--- src/rtl/crt_pkg.sv ---
// Shared constants for the CRT misc/status block: I/O bases, port offsets,
// the CR17 index and bit positions inside the Input Status registers.
package crt_pkg;

    localparam logic [15:0] MONO_BASE  = 16'h03B0;
    localparam logic [15:0] COLOR_BASE = 16'h03D0;

    localparam logic [15:0] OFF_IDX = 16'h0004;
    localparam logic [15:0] OFF_DAT = 16'h0005;
    localparam logic [15:0] OFF_STS = 16'h000A;

    localparam logic [5:0] CR17_IDX = 6'h17;

    // Input Status 0 field positions
    localparam int INS0_IRQ_POS   = 7;
    localparam int INS0_SENSE_POS = 4;

    // Input Status 1 field positions
    localparam int INS1_DE_POS    = 0;
    localparam int INS1_VSYNC_POS = 3;
    localparam int INS1_B4_POS    = 4;
    localparam int INS1_B5_POS    = 5;

    // Active I/O base for the current mono/colour decode
    function automatic logic [15:0] active_base(input logic color);
        return color ? COLOR_BASE : MONO_BASE;
    endfunction

endpackage

--- src/rtl/crt_sync_edge.sv ---
// One-bit synchroniser followed by a rising-edge detector.
// The detector stays disarmed after reset until the pipeline has filled and
// the synchronised level has been seen low, so a level that is already high
// when reset releases is never reported as an edge.
module crt_sync_edge #(
    parameter int SYNC_STAGES = 2
) (
    input  logic clk,
    input  logic rst,
    input  logic din,
    output logic level,
    output logic rise
);

    logic [SYNC_STAGES-1:0] sync_reg;
    logic [SYNC_STAGES-1:0] fill_reg;
    logic                   prev_reg;
    logic                   armed_reg;

    // Synchroniser chain, pipeline-fill tracker, edge history and arming flag
    always_ff @(posedge clk or posedge rst) begin
        if (rst) begin
            sync_reg  <= '0;
            fill_reg  <= '0;
            prev_reg  <= 1'b0;
            armed_reg <= 1'b0;
        end else begin
            sync_reg  <= {sync_reg[SYNC_STAGES-2:0], din};
            fill_reg  <= {fill_reg[SYNC_STAGES-2:0], 1'b1};
            prev_reg  <= sync_reg[SYNC_STAGES-1];
            armed_reg <= armed_reg | (fill_reg[SYNC_STAGES-1] & ~sync_reg[SYNC_STAGES-1]);
        end
    end

    assign level = sync_reg[SYNC_STAGES-1];
    assign rise  = level & ~prev_reg & armed_reg;

endmodule

--- src/rtl/crt_status_irq.sv ---
// CRT misc/status block: CR17, Feature Control, Input Status 0/1, plus
// edge-triggered interrupt sources with enable / write-1-to-clear pending
// registers and the attribute flip-flop clear pulse on Input Status 1 reads.
module crt_status_irq
    import crt_pkg::*;
#(
    parameter int          NUM_SRC      = 4,
    parameter int          SYNC_STAGES  = 2,
    parameter logic [7:0]  EXT_IRQ_IDX  = 8'h50,
    parameter logic [15:0] EXT_DATA_ADR = 16'h03CF
) (
    input  logic               h_hclk,
    input  logic               h_reset,
    input  logic               color_mode,
    input  logic               h_io_16,
    input  logic               h_io_wr,
    input  logic               h_io_rd,
    input  logic [15:0]        h_addr,
    input  logic [15:0]        h_io_dbus,
    input  logic [5:0]         c_crtc_index,
    input  logic [7:0]         c_ext_index,
    input  logic [NUM_SRC-1:0] int_src,
    input  logic               c_raw_vsync,
    input  logic               dis_en_sta,
    input  logic               t_sense_n,
    input  logic               a_is01_b5,
    input  logic               a_is01_b4,
    output logic [7:0]         reg_cr17,
    output logic [7:0]         reg_fcr,
    output logic [7:0]         reg_ins0,
    output logic [7:0]         reg_ins1,
    output logic [7:0]         reg_irq_en,
    output logic [7:0]         reg_irq_pend,
    output logic               crt_irq,
    output logic               attr_ff_clr,
    output logic               vsync_sel_ctl
);

    localparam logic [7:0] EXT_PEND_IDX = EXT_IRQ_IDX + 8'd1;

    logic [15:0]        base;
    logic               cr17_wr;
    logic               fcr_wr;
    logic               en_wr;
    logic               pend_wr;
    logic               is1_rd;

    logic [7:0]         cr17_reg;
    logic               fcr_b3_reg;
    logic [NUM_SRC-1:0] irq_en_reg;
    logic [NUM_SRC-1:0] irq_pend_reg;
    logic [NUM_SRC-1:0] irq_pend_next;
    logic               rd_prev_reg;
    logic               attr_clr_reg;

    logic [NUM_SRC-1:0] src_level;
    logic [NUM_SRC-1:0] src_rise;
    logic               vsync_s;
    logic               vsync_rise_unused;
    logic               unused_dbus;

    // Only a subset of the data bus bits is meaningful for these registers
    assign unused_dbus = ^{h_io_dbus, src_level, vsync_rise_unused};

    // One synchroniser / edge detector per interrupt source
    generate
        for (genvar gi = 0; gi < NUM_SRC; gi++) begin : g_src
            crt_sync_edge #(.SYNC_STAGES(SYNC_STAGES)) u_src (
                .clk   (h_hclk),
                .rst   (h_reset),
                .din   (int_src[gi]),
                .level (src_level[gi]),
                .rise  (src_rise[gi])
            );
        end
    endgenerate

    // Raw vsync only needs its synchronised level for Input Status 1
    crt_sync_edge #(.SYNC_STAGES(SYNC_STAGES)) u_vsync (
        .clk   (h_hclk),
        .rst   (h_reset),
        .din   (c_raw_vsync),
        .level (vsync_s),
        .rise  (vsync_rise_unused)
    );

    // Host I/O address decode against the active mono/colour base
    always_comb begin
        base    = active_base(color_mode);
        cr17_wr = h_io_wr && (c_crtc_index == CR17_IDX) &&
                  ((h_addr == base + OFF_DAT) || ((h_addr == base + OFF_IDX) && h_io_16));
        fcr_wr  = h_io_wr && (h_addr == base + OFF_STS);
        en_wr   = h_io_wr && (h_addr == EXT_DATA_ADR) && (c_ext_index == EXT_IRQ_IDX);
        pend_wr = h_io_wr && (h_addr == EXT_DATA_ADR) && (c_ext_index == EXT_PEND_IDX);
        is1_rd  = h_io_rd && (h_addr == base + OFF_STS);
    end

    // Pending update: write-1-to-clear first, then new edges, so a set wins
    always_comb begin
        irq_pend_next = irq_pend_reg;
        if (pend_wr)
            irq_pend_next = irq_pend_next & ~h_io_dbus[NUM_SRC+7:8];
        irq_pend_next = irq_pend_next | src_rise;
    end

    // Host-visible control registers, interrupt state and the IS1 read pulse
    always_ff @(posedge h_hclk or posedge h_reset) begin
        if (h_reset) begin
            cr17_reg     <= 8'h00;
            fcr_b3_reg   <= 1'b0;
            irq_en_reg   <= '0;
            irq_pend_reg <= '0;
            rd_prev_reg  <= 1'b0;
            attr_clr_reg <= 1'b0;
        end else begin
            if (cr17_wr)
                cr17_reg <= {h_io_dbus[15:13], 1'b0, h_io_dbus[11:8]};
            if (fcr_wr)
                fcr_b3_reg <= h_io_dbus[3];
            if (en_wr)
                irq_en_reg <= h_io_dbus[NUM_SRC+7:8];
            irq_pend_reg <= irq_pend_next;
            // Re-arm only after the read strobe has been low for a cycle
            rd_prev_reg  <= h_io_rd;
            attr_clr_reg <= is1_rd & ~rd_prev_reg;
        end
    end

    // Status assembly; crt_irq depends only on registered state
    always_comb begin
        reg_ins0                 = 8'h00;
        reg_ins0[INS0_IRQ_POS]   = crt_irq;
        reg_ins0[INS0_SENSE_POS] = t_sense_n;
        reg_ins1                 = 8'h00;
        reg_ins1[INS1_DE_POS]    = dis_en_sta;
        reg_ins1[INS1_VSYNC_POS] = vsync_s;
        reg_ins1[INS1_B4_POS]    = a_is01_b4;
        reg_ins1[INS1_B5_POS]    = a_is01_b5;
    end

    assign crt_irq       = |(irq_pend_reg & irq_en_reg);
    assign reg_cr17      = cr17_reg;
    assign reg_fcr       = {4'b0000, fcr_b3_reg, 3'b000};
    assign vsync_sel_ctl = fcr_b3_reg;
    assign reg_irq_en    = 8'(irq_en_reg);
    assign reg_irq_pend  = 8'(irq_pend_reg);
    assign attr_ff_clr   = attr_clr_reg;

endmodule

--- config.mk ---
export PLATFORM = asap7
export DESIGN_NAME = crt_status_irq
export DESIGN_NICKNAME = d
export VERILOG_FILES = /design/src/rtl/crt_pkg.sv /design/src/rtl/crt_sync_edge.sv /design/src/rtl/crt_status_irq.sv
export SDC_FILE = /design/constraint.sdc
export NUM_CORES = 1
export LEC_CHECK = 0
export ABC_AREA = 1
export BUFFER_PORTS_ARGS = -buffer_cell BUFx3_ASAP7_75t_R
export CAP_MARGIN = 25
export CORE_MARGIN = 2.5
export CORE_UTILIZATION = 48
export CORNER = TC
export CTS_CLUSTER_SIZE = 8
export DETAILED_ROUTE_END_ITERATION = 7
export GPL_TIMING_DRIVEN = 1
export HOLD_SLACK_MARGIN = 6.0
export MAX_ROUTING_LAYER = M5
export PLACE_DENSITY_LB_ADDON = 0.2
export REMOVE_ABC_BUFFERS = 1
export SLEW_MARGIN = 20
export SYNTH_ARGS = -nofsm -noshare
export SYNTH_HDL_FRONTEND = slang
export SYNTH_SLANG_ARGS = --single-unit
--- constraint.sdc ---
# times in ps, capacitances in fF
create_clock -name h_hclk -period 190 [get_ports h_hclk]
set_input_delay 9.5 -clock h_hclk [delete_from_list [all_inputs] [get_ports h_hclk]]
set_output_delay 9.5 -clock h_hclk [all_outputs]
set_load 1 [all_outputs]
==> impl_results.rst, run 1 <==
.. list-table::
   :header-rows: 1

   * - Metric
     - Value
   * - Most used DFF post-synth
     - DFFASRHQNx1
   * - M3 layer wire length in the routed design
     - 261 um
   * - Sum of overflow across all layers after global routing
     - 0
   * - Dominant cell by count in the synthesized netlist
     - INVx1
   * - Net count reported at finish
     - 453
   * - Final number of hold-violating endpoints
     - 0
   * - Rel. slew slack
     - 64.0%
   * - Clock-pin slew on the worst setup and hold paths
     - 37 ps
   * - Count of pins over their slew limit
     - 0
   * - DR iter-0 viols
     - 49
   * - Max FFs per register
     - 8
   * - Count of different cell masters after synthesis
     - 25
   * - Clock H-tree levels
     - 2
   * - Average detailed-routed wire length per instance
     - 1.53 um
   * - Die footprint
     - 166 um2
   * - Launching element type of the critical path
     - flip-flop
   * - Critical path's slowest cell
     - DFFASRHQNx1
   * - Post-Syn Area per Cell
     - 0.137 um2
   * - Yosys warning count
     - 1
   * - Critical path endpoint category
     - output port
   * - Clock insertion delay at the later pin of the skew report
     - 54 ps
   * - Maximum number of pins on one net before global-route repair
     - 39
   * - CTS tree
     - built
   * - Antenna Diode Count
     - 0
   * - Worst EP required
     - 181 ps
   * - Share of the synthesized area in the top cell type
     - 48.1%
   * - IO Count
     - 112
   * - Netlist Area Pre-Place
     - 29.9 um2
   * - MaxCap Viol Count
     - 0
   * - Worst-path cell chain
     - INVx1 > AO22x1 > AO221x1 > BUFx3
   * - Setup WS pre-CTS
     - -6.44 ps
   * - Hold/Removal Path Class
     - primary input to flip-flop
   * - Crit path capture
     - reg_ins0[7]
   * - Ranking of synthesized cells by instance count
     - 50 x INVx1, 38 x DFFASRHQNx1, 33 x BUFx2
   * - Top cells by area in the synthesized netlist
     - DFFASRHQNx1 48%, BUFx2 8.0%, INVx1 7.3%
   * - Critical Path Max Stage Delay
     - 65 ps
   * - Hpwl dp
     - 571 um
   * - Worst reg2reg path depth
     - 4
   * - Via Count
     - 2,253
   * - Number of buffers created by CTS
     - 5
   * - Final Routed Wirelength
     - 688 um
   * - Leakage
     - 36.3 nW
   * - M2 Routed Length
     - 191 um
   * - Worst reg-to-reg setup slack
     - 51 ps
   * - Unrepaired setup endpoints after global routing
     - yes
   * - Via count of the first global-routing pass
     - 2,211
   * - Layout overhead on the synthesized area
     - 46.9%
   * - Violations in the final reports
     - negative setup slack
   * - Run status
     - complete, but fails checks
   * - Weighted congestion at the end of routability-driven global placement
     - 0.597
   * - Finished Layout Cells
     - 449
   * - Total routing resource utilization after global routing
     - 6.68%
   * - Async SR Flop Fraction
     - 100%
   * - Worst supply voltage drop on vdd
     - 3.28 mV
   * - Shortest clock period the worst path allows after layout
     - 224 ps
   * - Floorplan die width
     - 12.9 um
   * - Count of mapped cells out of synthesis
     - 218
   * - Upper clock frequency limit
     - 4460 MHz
   * - Clock root cell
     - BUFx2
   * - Final total negative setup slack
     - -71.7 ps
   * - Worst r2r src
     - vsync_sel_ctl
   * - Global-route wire length before repair
     - 1.07 mm
   * - Max clock buf depth
     - 2
   * - Final antenna-violating net count
     - 0
   * - Area inside the core boundary
     - 59.2 um2
   * - Fraction of the yosys area taken by sequential cells
     - 48.1%
   * - Cell type with the largest total area after synthesis
     - DFFASRHQNx1
   * - Number of rows in the core area
     - 28
   * - Sinks on Clock Net
     - 38
   * - Sum of M4 wire segment lengths after detailed routing
     - 152 um
   * - Port buffer count
     - 69
   * - Terminus of the critical flop-to-flop path
     - vsync_sel_ctl
   * - Final clock skew
     - 5.72 ps
   * - Total iterations of the first detailed-routing run
     - 2
   * - Worst-path maximum fanout
     - 2
   * - Worst Setup Path Type
     - flip-flop to output port
   * - Setup Viol. Count Final
     - 3
   * - Vertical extent of the die
     - 12.9 um
   * - Total of flip-flops plus latches after synthesis
     - 38
   * - Filler cell count
     - 340
   * - Power density cells
     - 8960 nW/um2
   * - Signal arrival time at the worst endpoint
     - 215 ps
   * - Transition time at the pin with the least slew margin
     - 115 ps
   * - Share of post-route cells with drive strength above 1
     - 43.0%
   * - Number of cells in the design after placement
     - 380
   * - Fraction of the cycle the final worst path needs
     - 118%
   * - Initial core utilization
     - 50.6%
   * - Setup ws final
     - -34.1 ps
   * - Remaining design rule violation count
     - 0
   * - Routed via count divided by cell count
     - 5.02
   * - Overall power consumption
     - 0.394 mW
   * - Launch point of the worst path
     - irq_en_reg[0]
-- cells in the final DEF (no fill, tap or decap) --
cell type,instances
BUFx3,81
BUFx2,57
INVx1,50
TIEHIx1,39
DFFASRHQNx1,38
TIELOx1,26
OAI21x1,13
OR3x1,12
NAND2x2,11
NOR3x1,9
NOR2x1,8
NAND2x1,8
AO21x1,7
AND3x1,5
NOR2x2,4
NAND3x1,4
BUFx6f,4
INVx3,3
INVx2,3
AND2x2,2
AOI21x1,2
AND2x4,1
NAND3x2,1
AND4x1,1
OA21x2,1
AO22x1,1
AO221x1,1
INVx5,1
-- per-layer routing --
| layer | share of wire [%] | global-route usage (%) | up-vias |
|---|---|---|---|
| M5 | 12 | 3.37 | 0 |
| M2 | 28 | 8.76 | 1129 |
| M4 | 22 | 5.34 | 60 |
| M6 | 0 | - | 0 |
| M7 | 0 | - | - |
| M1 | - | - | 907 |
| M3 | 38 | 8.37 | 157 |
-- where the power goes --
group          internal (mW)  switching, mW  leakage [nW]
clock network         0.0348         0.0842         0.622
logic                 0.0395         0.0393          28.4
registers              0.194        0.00242          7.29
-- critical path, delay by kind of cell (launching register included) --
kind,cells,cell delay (ps)
flip-flops,1,65
AO/OA/AOI/OAI,2,62
buffers and inverters,2,34
-- cell type report --
type,instances,area [um2],area share (%)
sequential,38,14.4,32.7
clock inverter,3,0.248,0.563
tap,56,1.63,3.71
timing repair buffer,137,11.5,26.0
multi-input combinational,91,10.6,24.1
clock buffer,5,0.365,0.828
tie,65,2.84,6.46
inverter,54,2.43,5.53
-- worst min path at each step --
stage | start | end | slack [ps] | depth (start not counted)
6_report | h_io_wr | vsync_sel_ctl | 8 | 5
5_1_grt | h_io_wr | vsync_sel_ctl | 7 | 5
4_1_cts | h_io_wr | vsync_sel_ctl | 7 | 5
3_5_place_dp | int_src[3] | g_src[3].u_src.sync_reg[0] | 14 | 1
3_3_place_gp | int_src[2] | g_src[2].u_src.sync_reg[0] | 14 | 1
2_1_floorplan | int_src[0] | g_src[0].u_src.sync_reg[0] | -0.9 | 0
-- per-stage QoR --
step	hold WS, ps	instance area (um2)	util [%]
global route	6.67	44.0	74.3
floorplan	-0.876	30.3	-
detailed placement	13.7	38.6	65.3
finish	7.86	44.0	74.3
global placement	13.6	38.6	65.3
CTS	6.54	43.7	73.9
-- repair_timing --
action	in CTS	in global routing
hold buffers	52	0
hold endpoints to repair	61	0
pin swaps	1	0
resized for setup	0	3
endpoints found under the setup margin	2	3
setup buffers	8	2
-- kinds of logic after synthesis --
| family | Yosys count | share of synthesized area, % |
|---|---|---|
| buffers and inverters | 87 | 16.2 |
| DFF | 38 | 48.1 |
| AOI/OAI and AO/OA | 25 | 9.15 |
| other | 2 | 0.292 |
| and+or+nand+nor | 66 | 26.3 |
No activity file was read; power rests on OpenSTA's default activity.
==> inputs of run 2 (changes only) <==
Settings changed: CTS_CLUSTER_SIZE 8 to default, TNS_END_PERCENT from default to 30.
==> run 2 against run 1 <==
  * The run still ends with negative setup slack unresolved
  * Non-clock buffer count is 1 higher
  * Die area unchanged
  * Clock skew up 0.13 ps
  * Sequential share of layout area down 0.11 points
  * Combinational power is essentially flat
  * Wire length increased by 0.29%
  * First-iteration DRC count grew 22%
  * Final cell count up 0.22%
  * Global-route usage is the same
==> impl_results.rst, run 2 (synthesized netlist as in run 1, its figures left out) <==
.. list-table::
   :header-rows: 1

   * - Metric
     - Value
   * - Run status
     - complete, but fails checks
   * - Violations in the final reports
     - negative setup slack
   * - Max clock buf depth
     - 2
   * - Most common library cell in the layout ignoring fill and taps
     - BUFx3
   * - Final antenna-violating net count
     - 0
   * - Final number of hold-violating endpoints
     - 0
   * - Vertical extent of the die
     - 12.9 um
   * - Average detailed-routed wire length per instance
     - 1.53 um
   * - Crit path capture
     - reg_ins0[7]
   * - Clock-pin slew on the worst setup and hold paths
     - 37 ps
   * - Worst-path maximum fanout
     - 2
   * - Launch point of the worst path
     - irq_en_reg[0]
   * - Worst supply voltage drop on vdd
     - 3.27 mV
   * - Hold/Removal Path Class
     - primary input to flip-flop
   * - Critical path endpoint category
     - output port
   * - Net count reported at finish
     - 454
   * - Clock insertion delay at the later pin of the skew report
     - 54 ps
   * - Layout overhead on the synthesized area
     - 47.4%
   * - Leakage
     - 36.7 nW
   * - Hpwl dp
     - 571 um
   * - Power spent charging and discharging nets
     - 0.126 mW
   * - Sum of overflow across all layers after global routing
     - 0
   * - Share of post-route cells with drive strength above 1
     - 43.1%
   * - Die footprint
     - 166 um2
   * - CTS tree
     - built
   * - Remaining design rule violation count
     - 0
   * - DR iter-0 viols
     - 60
   * - Power density cells
     - 8930 nW/um2
   * - Worst reg-to-reg setup slack
     - 52 ps
   * - Filler cell count
     - 336
   * - Weighted congestion at the end of routability-driven global placement
     - 0.597
   * - Share of total power in the clock network
     - 30.1%
   * - Sequential share of power
     - 49.9%
   * - MaxCap Viol Count
     - 0
   * - Floorplan die width
     - 12.9 um
   * - Antenna Diode Count
     - 0
   * - Setup ws final
     - -34.0 ps
   * - Fraction of the cycle the final worst path needs
     - 118%
   * - Upper clock frequency limit
     - 4460 MHz
   * - IO Count
     - 112
   * - Number of rows in the core area
     - 28
   * - Final clock skew
     - 5.86 ps
   * - Overall power consumption
     - 0.394 mW
   * - Unrepaired setup endpoints after global routing
     - yes
   * - Worst r2r src
     - vsync_sel_ctl
   * - Final Routed Wirelength
     - 690 um
   * - Total routing resource utilization after global routing
     - 6.68%
   * - Count of pins over their slew limit
     - 0
   * - Worst hold path stage count
     - 5
   * - Signal arrival time at the worst endpoint
     - 215 ps
   * - Maximum number of pins on one net before global-route repair
     - 39
   * - Total iterations of the first detailed-routing run
     - 2
   * - Max FFs per register
     - 8
   * - Internal portion of total power
     - 0.268 mW
   * - Port buffer count
     - 69
   * - Number of buffers created by CTS
     - 5
   * - Worst reg2reg path depth
     - 4
   * - Net switching share of the total power
     - 31.9%
   * - Initial core utilization
     - 50.6%
   * - Via Count
     - 2,259
   * - Sinks on Clock Net
     - 38
   * - Most frequent cells in the layout
     - 81 x BUFx3, 57 x BUFx2, 50 x INVx1, 39 x TIEHIx1, 38 x DFFASRHQNx1
   * - Global-route wire length before repair
     - 1.07 mm
   * - Number of cells in the design after placement
     - 380
   * - Via count of the first global-routing pass
     - 2,211
   * - Worst Setup Path Type
     - flip-flop to output port
   * - Rel. slew slack
     - 64.1%
   * - Area inside the core boundary
     - 59.2 um2
   * - Launching element type of the critical path
     - flip-flop
   * - Transition time at the pin with the least slew margin
     - 115 ps
   * - Clock H-tree levels
     - 2
   * - Terminus of the critical flop-to-flop path
     - vsync_sel_ctl
   * - Combinational share of power
     - 20.0%
   * - Finished Layout Cells
     - 450
   * - Setup Viol. Count Final
     - 4
   * - Shortest clock period the worst path allows after layout
     - 224 ps
   * - Worst EP required
     - 181 ps
   * - Routed via count divided by cell count
     - 5.02
   * - Clock root cell
     - BUFx2
## run 2: power by group through the flow
stage,Combinational [mW],Sequential [mW],Clock [mW]
2_1_floorplan,0.0308,0.204,0
3_3_place_gp,0.0620,0.204,0
3_5_place_dp,0.0625,0.204,0
4_1_cts,0.0777,0.197,0.121
5_1_grt,0.0840,0.197,0.128
6_report,0.0789,0.197,0.119
## run 2: cell type report
class                           instances  area [um2]  area share, %
Clock inverter                          3       0.248          0.561
Inverter                               54        2.43           5.52
Tie cell                               65        2.84           6.44
Sequential cell                        38        14.4           32.6
Multi-Input combinational cell         91        10.6           24.0
Tap cell                               56        1.63           3.70
Clock buffer                            5       0.365          0.826
Timing Repair Buffer                  138        11.6           26.3
## run 2: how the worst min path moves through the flow
stage / slack (ps) / from / endpoint
floorplan: -0.9 / int_src[0] / g_src[0].u_src.sync_reg[0]
finish: 8 / h_io_wr / vsync_sel_ctl
global placement: 14 / int_src[2] / g_src[2].u_src.sync_reg[0]
global route: 7 / h_io_wr / vsync_sel_ctl
CTS: 7 / h_io_wr / vsync_sel_ctl
detailed placement: 14 / int_src[3] / g_src[3].u_src.sync_reg[0]
## run 2: metrics by stage
step	util, %	instance area [um2]	hold slack [ps]	TNS (ps)	worst slack [ps]
floorplan	-	30.3	-0.876	0	19.8
global placement	65.3	38.6	13.6	-23.3	-4.02
finish	74.6	44.1	7.64	-76.6	-34.0
global route	74.6	44.1	6.67	-112	-43.2
CTS	73.9	43.7	6.54	-68.8	-34.4
detailed placement	65.3	38.6	13.7	-40.2	-6.44
## run 2: critical path, cell delays in order (launching register included)
cell         delay (ps)
DFFASRHQNx1          66
INVx1                14
AO22x1               28
AO221x1              34
BUFx3                20
## run 2: what timing repair did
item | in CTS | in global routing
endpoints found under the hold margin | 61 | 0
endpoints found under the setup margin | 2 | 3
pin swaps | 1 | 0
hold buffers | 52 | 0
resized for setup | 0 | 4
setup buffers | 8 | 2
## run 2: routing by layer
| layer | routed length, um | vias to the layer above | global-route usage [%] |
|---|---|---|---|
| M7 | 0 | - | - |
| M6 | 0 | 0 | - |
| M5 | 82 | 0 | 3.37 |
| M4 | 150 | 60 | 5.34 |
| M3 | 262 | 152 | 8.37 |
| M2 | 195 | 1138 | 8.76 |
| M1 | - | 909 | - |
==> inputs of run 3 (changes only) <==
Settings changed: CORE_UTILIZATION 48 to 50, SYNTH_HIERARCHICAL from default to 1, SYNTH_MINIMUM_KEEP_SIZE from default to 0.
==> run 3 against run 2 <==
  * The run still ends with negative setup slack unresolved
  * Total power increased by 12%
  * Clock power up 18%
  * First-iteration DRC count increased by 12%
  * Worst hold slack better by 0.32 ps
  * Setup slack got worse by 6.9 ps
  * Via count grew 5.2%
  * Area after synthesis is 12% higher
  * Critical endpoint is now crt_irq
  * Highest routed layer unchanged
==> impl_results.rst, run 3 <==
.. list-table::
   :header-rows: 1

   * - Metric
     - Value
   * - Run status
     - complete, but fails checks
   * - Violations in the final reports
     - negative setup slack
   * - Antenna Diode Count
     - 0
   * - Worst EP required
     - 181 ps
   * - Layout overhead on the synthesized area
     - 40.1%
   * - Setup Viol. Count Final
     - 2
   * - Net count reported at finish
     - 470
   * - Die footprint
     - 174 um2
   * - Worst-path cell chain
     - INVx1 > AO22x2 > AO221x1 > BUFx3
   * - Final total negative setup slack
     - -81.3 ps
   * - Sequential cell area
     - 16.7 um2
   * - Worst-path maximum fanout
     - 2
   * - Via Count
     - 2,377
   * - Sinks on Clock Net
     - 44
   * - Power density cells
     - 9450 nW/um2
   * - Transition time at the pin with the least slew margin
     - 156 ps
   * - Total iterations of the first detailed-routing run
     - 2
   * - Final Routed Wirelength
     - 761 um
   * - Initial core utilization
     - 52.8%
   * - Worst supply voltage drop on vdd
     - 3.67 mV
   * - CTS tree
     - built
   * - M3 layer wire length in the routed design
     - 368 um
   * - Count of mapped cells out of synthesis
     - 239
   * - Overall power consumption
     - 0.443 mW
   * - IO Count
     - 112
   * - Critical Path Max Stage Delay
     - 67 ps
   * - Final clock skew
     - 5.88 ps
   * - Yosys warning count
     - 37
   * - Clock-pin slew on the worst setup and hold paths
     - 42 ps
   * - Critical path endpoint category
     - output port
   * - Total routing resource utilization after global routing
     - 6.93%
   * - Multi-input gate area in the final layout
     - 11.0 um2
   * - Leakage
     - 34.0 nW
   * - Floorplan die width
     - 13.2 um
   * - Fraction of the cycle the final worst path needs
     - 122%
   * - Global-route wire length before repair
     - 1.19 mm
   * - Filler cell count
     - 324
   * - MaxCap Viol Count
     - 0
   * - Port buffer count
     - 69
   * - Critical path's slowest cell
     - DFFASRHQNx1
   * - Routed via count divided by cell count
     - 5.08
   * - Dominant delay contributor by cell family on the critical path
     - flip-flops
   * - Clock root cell
     - BUFx2
   * - Maximum number of pins on one net before global-route repair
     - 19
   * - Upper clock frequency limit
     - 4330 MHz
   * - Smallest hold slack
     - 7.96 ps
   * - Remaining design rule violation count
     - 0
   * - Area inside the core boundary
     - 63.4 um2
   * - Setup WS pre-CTS
     - 2.27 ps
   * - Setup ws final
     - -40.9 ps
   * - Sum of M4 wire segment lengths after detailed routing
     - 85 um
   * - Share of post-route cells with drive strength above 1
     - 39.3%
   * - Clock H-tree levels
     - 2
   * - Shortest clock period the worst path allows after layout
     - 231 ps
   * - Most frequent cells in the layout
     - 71 x BUFx3, 63 x BUFx2, 54 x INVx1, 48 x TIEHIx1, 44 x DFFASRHQNx1
   * - Hold/Removal Path Class
     - primary input to flip-flop
   * - Average detailed-routed wire length per instance
     - 1.63 um
   * - Unrepaired setup endpoints after global routing
     - yes
   * - Total cell area at the placement stage
     - 41.8 um2
   * - Clock insertion delay at the later pin of the skew report
     - 56 ps
   * - Final number of hold-violating endpoints
     - 0
   * - Weighted congestion at the end of routability-driven global placement
     - 0.588
   * - Final antenna-violating net count
     - 0
   * - Worst path bufs/invs
     - 2
   * - Number of rows in the core area
     - 29
   * - M2 Routed Length
     - 220 um
   * - Vertical extent of the die
     - 13.2 um
   * - Post-Syn Area per Cell
     - 0.140 um2
   * - Sum of overflow across all layers after global routing
     - 0
   * - Rel. slew slack
     - 51.4%
   * - Max clock buf depth
     - 2
   * - Hpwl dp
     - 618 um
   * - Signal arrival time at the worst endpoint
     - 221 ps
   * - Worst Setup Path Type
     - flip-flop to output port
   * - Launching element type of the critical path
     - flip-flop
   * - Most common library cell in the layout ignoring fill and taps
     - BUFx3
   * - DR iter-0 viols
     - 67
   * - Via count of the first global-routing pass
     - 2,431
   * - Netlist Area Pre-Place
     - 33.5 um2
   * - Number of buffers created by CTS
     - 5
   * - Summed area of non-filler cells in the final layout
     - 46.9 um2
   * - Count of pins over their slew limit
     - 0
## run 3: final cells by class
| cell class | instances | area share [%] |
|---|---|---|
| tie | 74 | 6.90 |
| tap | 58 | 3.61 |
| clock buffer | 6 | 1.15 |
| clock inverter | 2 | 0.373 |
| multi-input combinational | 91 | 23.4 |
| timing repair buffer | 129 | 22.3 |
| inverter | 64 | 6.69 |
| sequential | 44 | 35.6 |
## run 3: power by group
part | internal, mW | total, mW | switching, mW
sequential | 0.211 | 0.215 | 0.00421
clock | 0.0502 | 0.141 | 0.0907
combinational | 0.0417 | 0.0867 | 0.0450
## run 3: final timing paths
path | start | end | slack [ps] | cells after the start
min in group asynchronous | h_reset | g_src[3].u_src/fill_reg[0] | 14 | 5
worst max-delay path | irq_en_reg[1] | crt_irq | -41 | 4
worst max register to register | g_src[3].u_src/sync_reg[1] | irq_pend_reg[3] | 46 | 3
worst min register to register | u_vsync/sync_reg[0] | u_vsync/sync_reg[1] | 42 | 1
worst min-delay path | h_addr[3] | attr_ff_clr | 8 | 5
max in group asynchronous | h_reset | reg_cr17[2] | 137 | 4
## run 3: repair_timing
action | in CTS | in global routing
gates resized for setup | 2 | 1
endpoints found under the setup margin | 2 | 2
endpoints found under the hold margin | 67 | 2
cloned | 0 | 0
pin swaps | 1 | 1
setup buffers | 0 | 1
hold buffers | 57 | 1
## run 3: stage by stage
stage / cells / util [%]
floorplan: 273 / -
global placement: 401 / 65.9
detailed placement: 401 / 65.9
CTS: 466 / 73.7
global route: 468 / 73.9
finish: 468 / 73.9
## run 3: tightest hold or removal path, stage by stage
cell,delay [ps]
BUFx3,15
AND4x1,20
INVx1,13
NOR2x2,12
AND3x1,16
## run 3: routing by layer
layer | vias up | track usage, % | share of wire (%)
M6 | 0 | - | 0
M7 | - | - | 0
M4 | 79 | 2.87 | 11
M3 | 132 | 11.2 | 48
M2 | 1230 | 8.67 | 29
M1 | 936 | - | -
M5 | 0 | 3.38 | 11
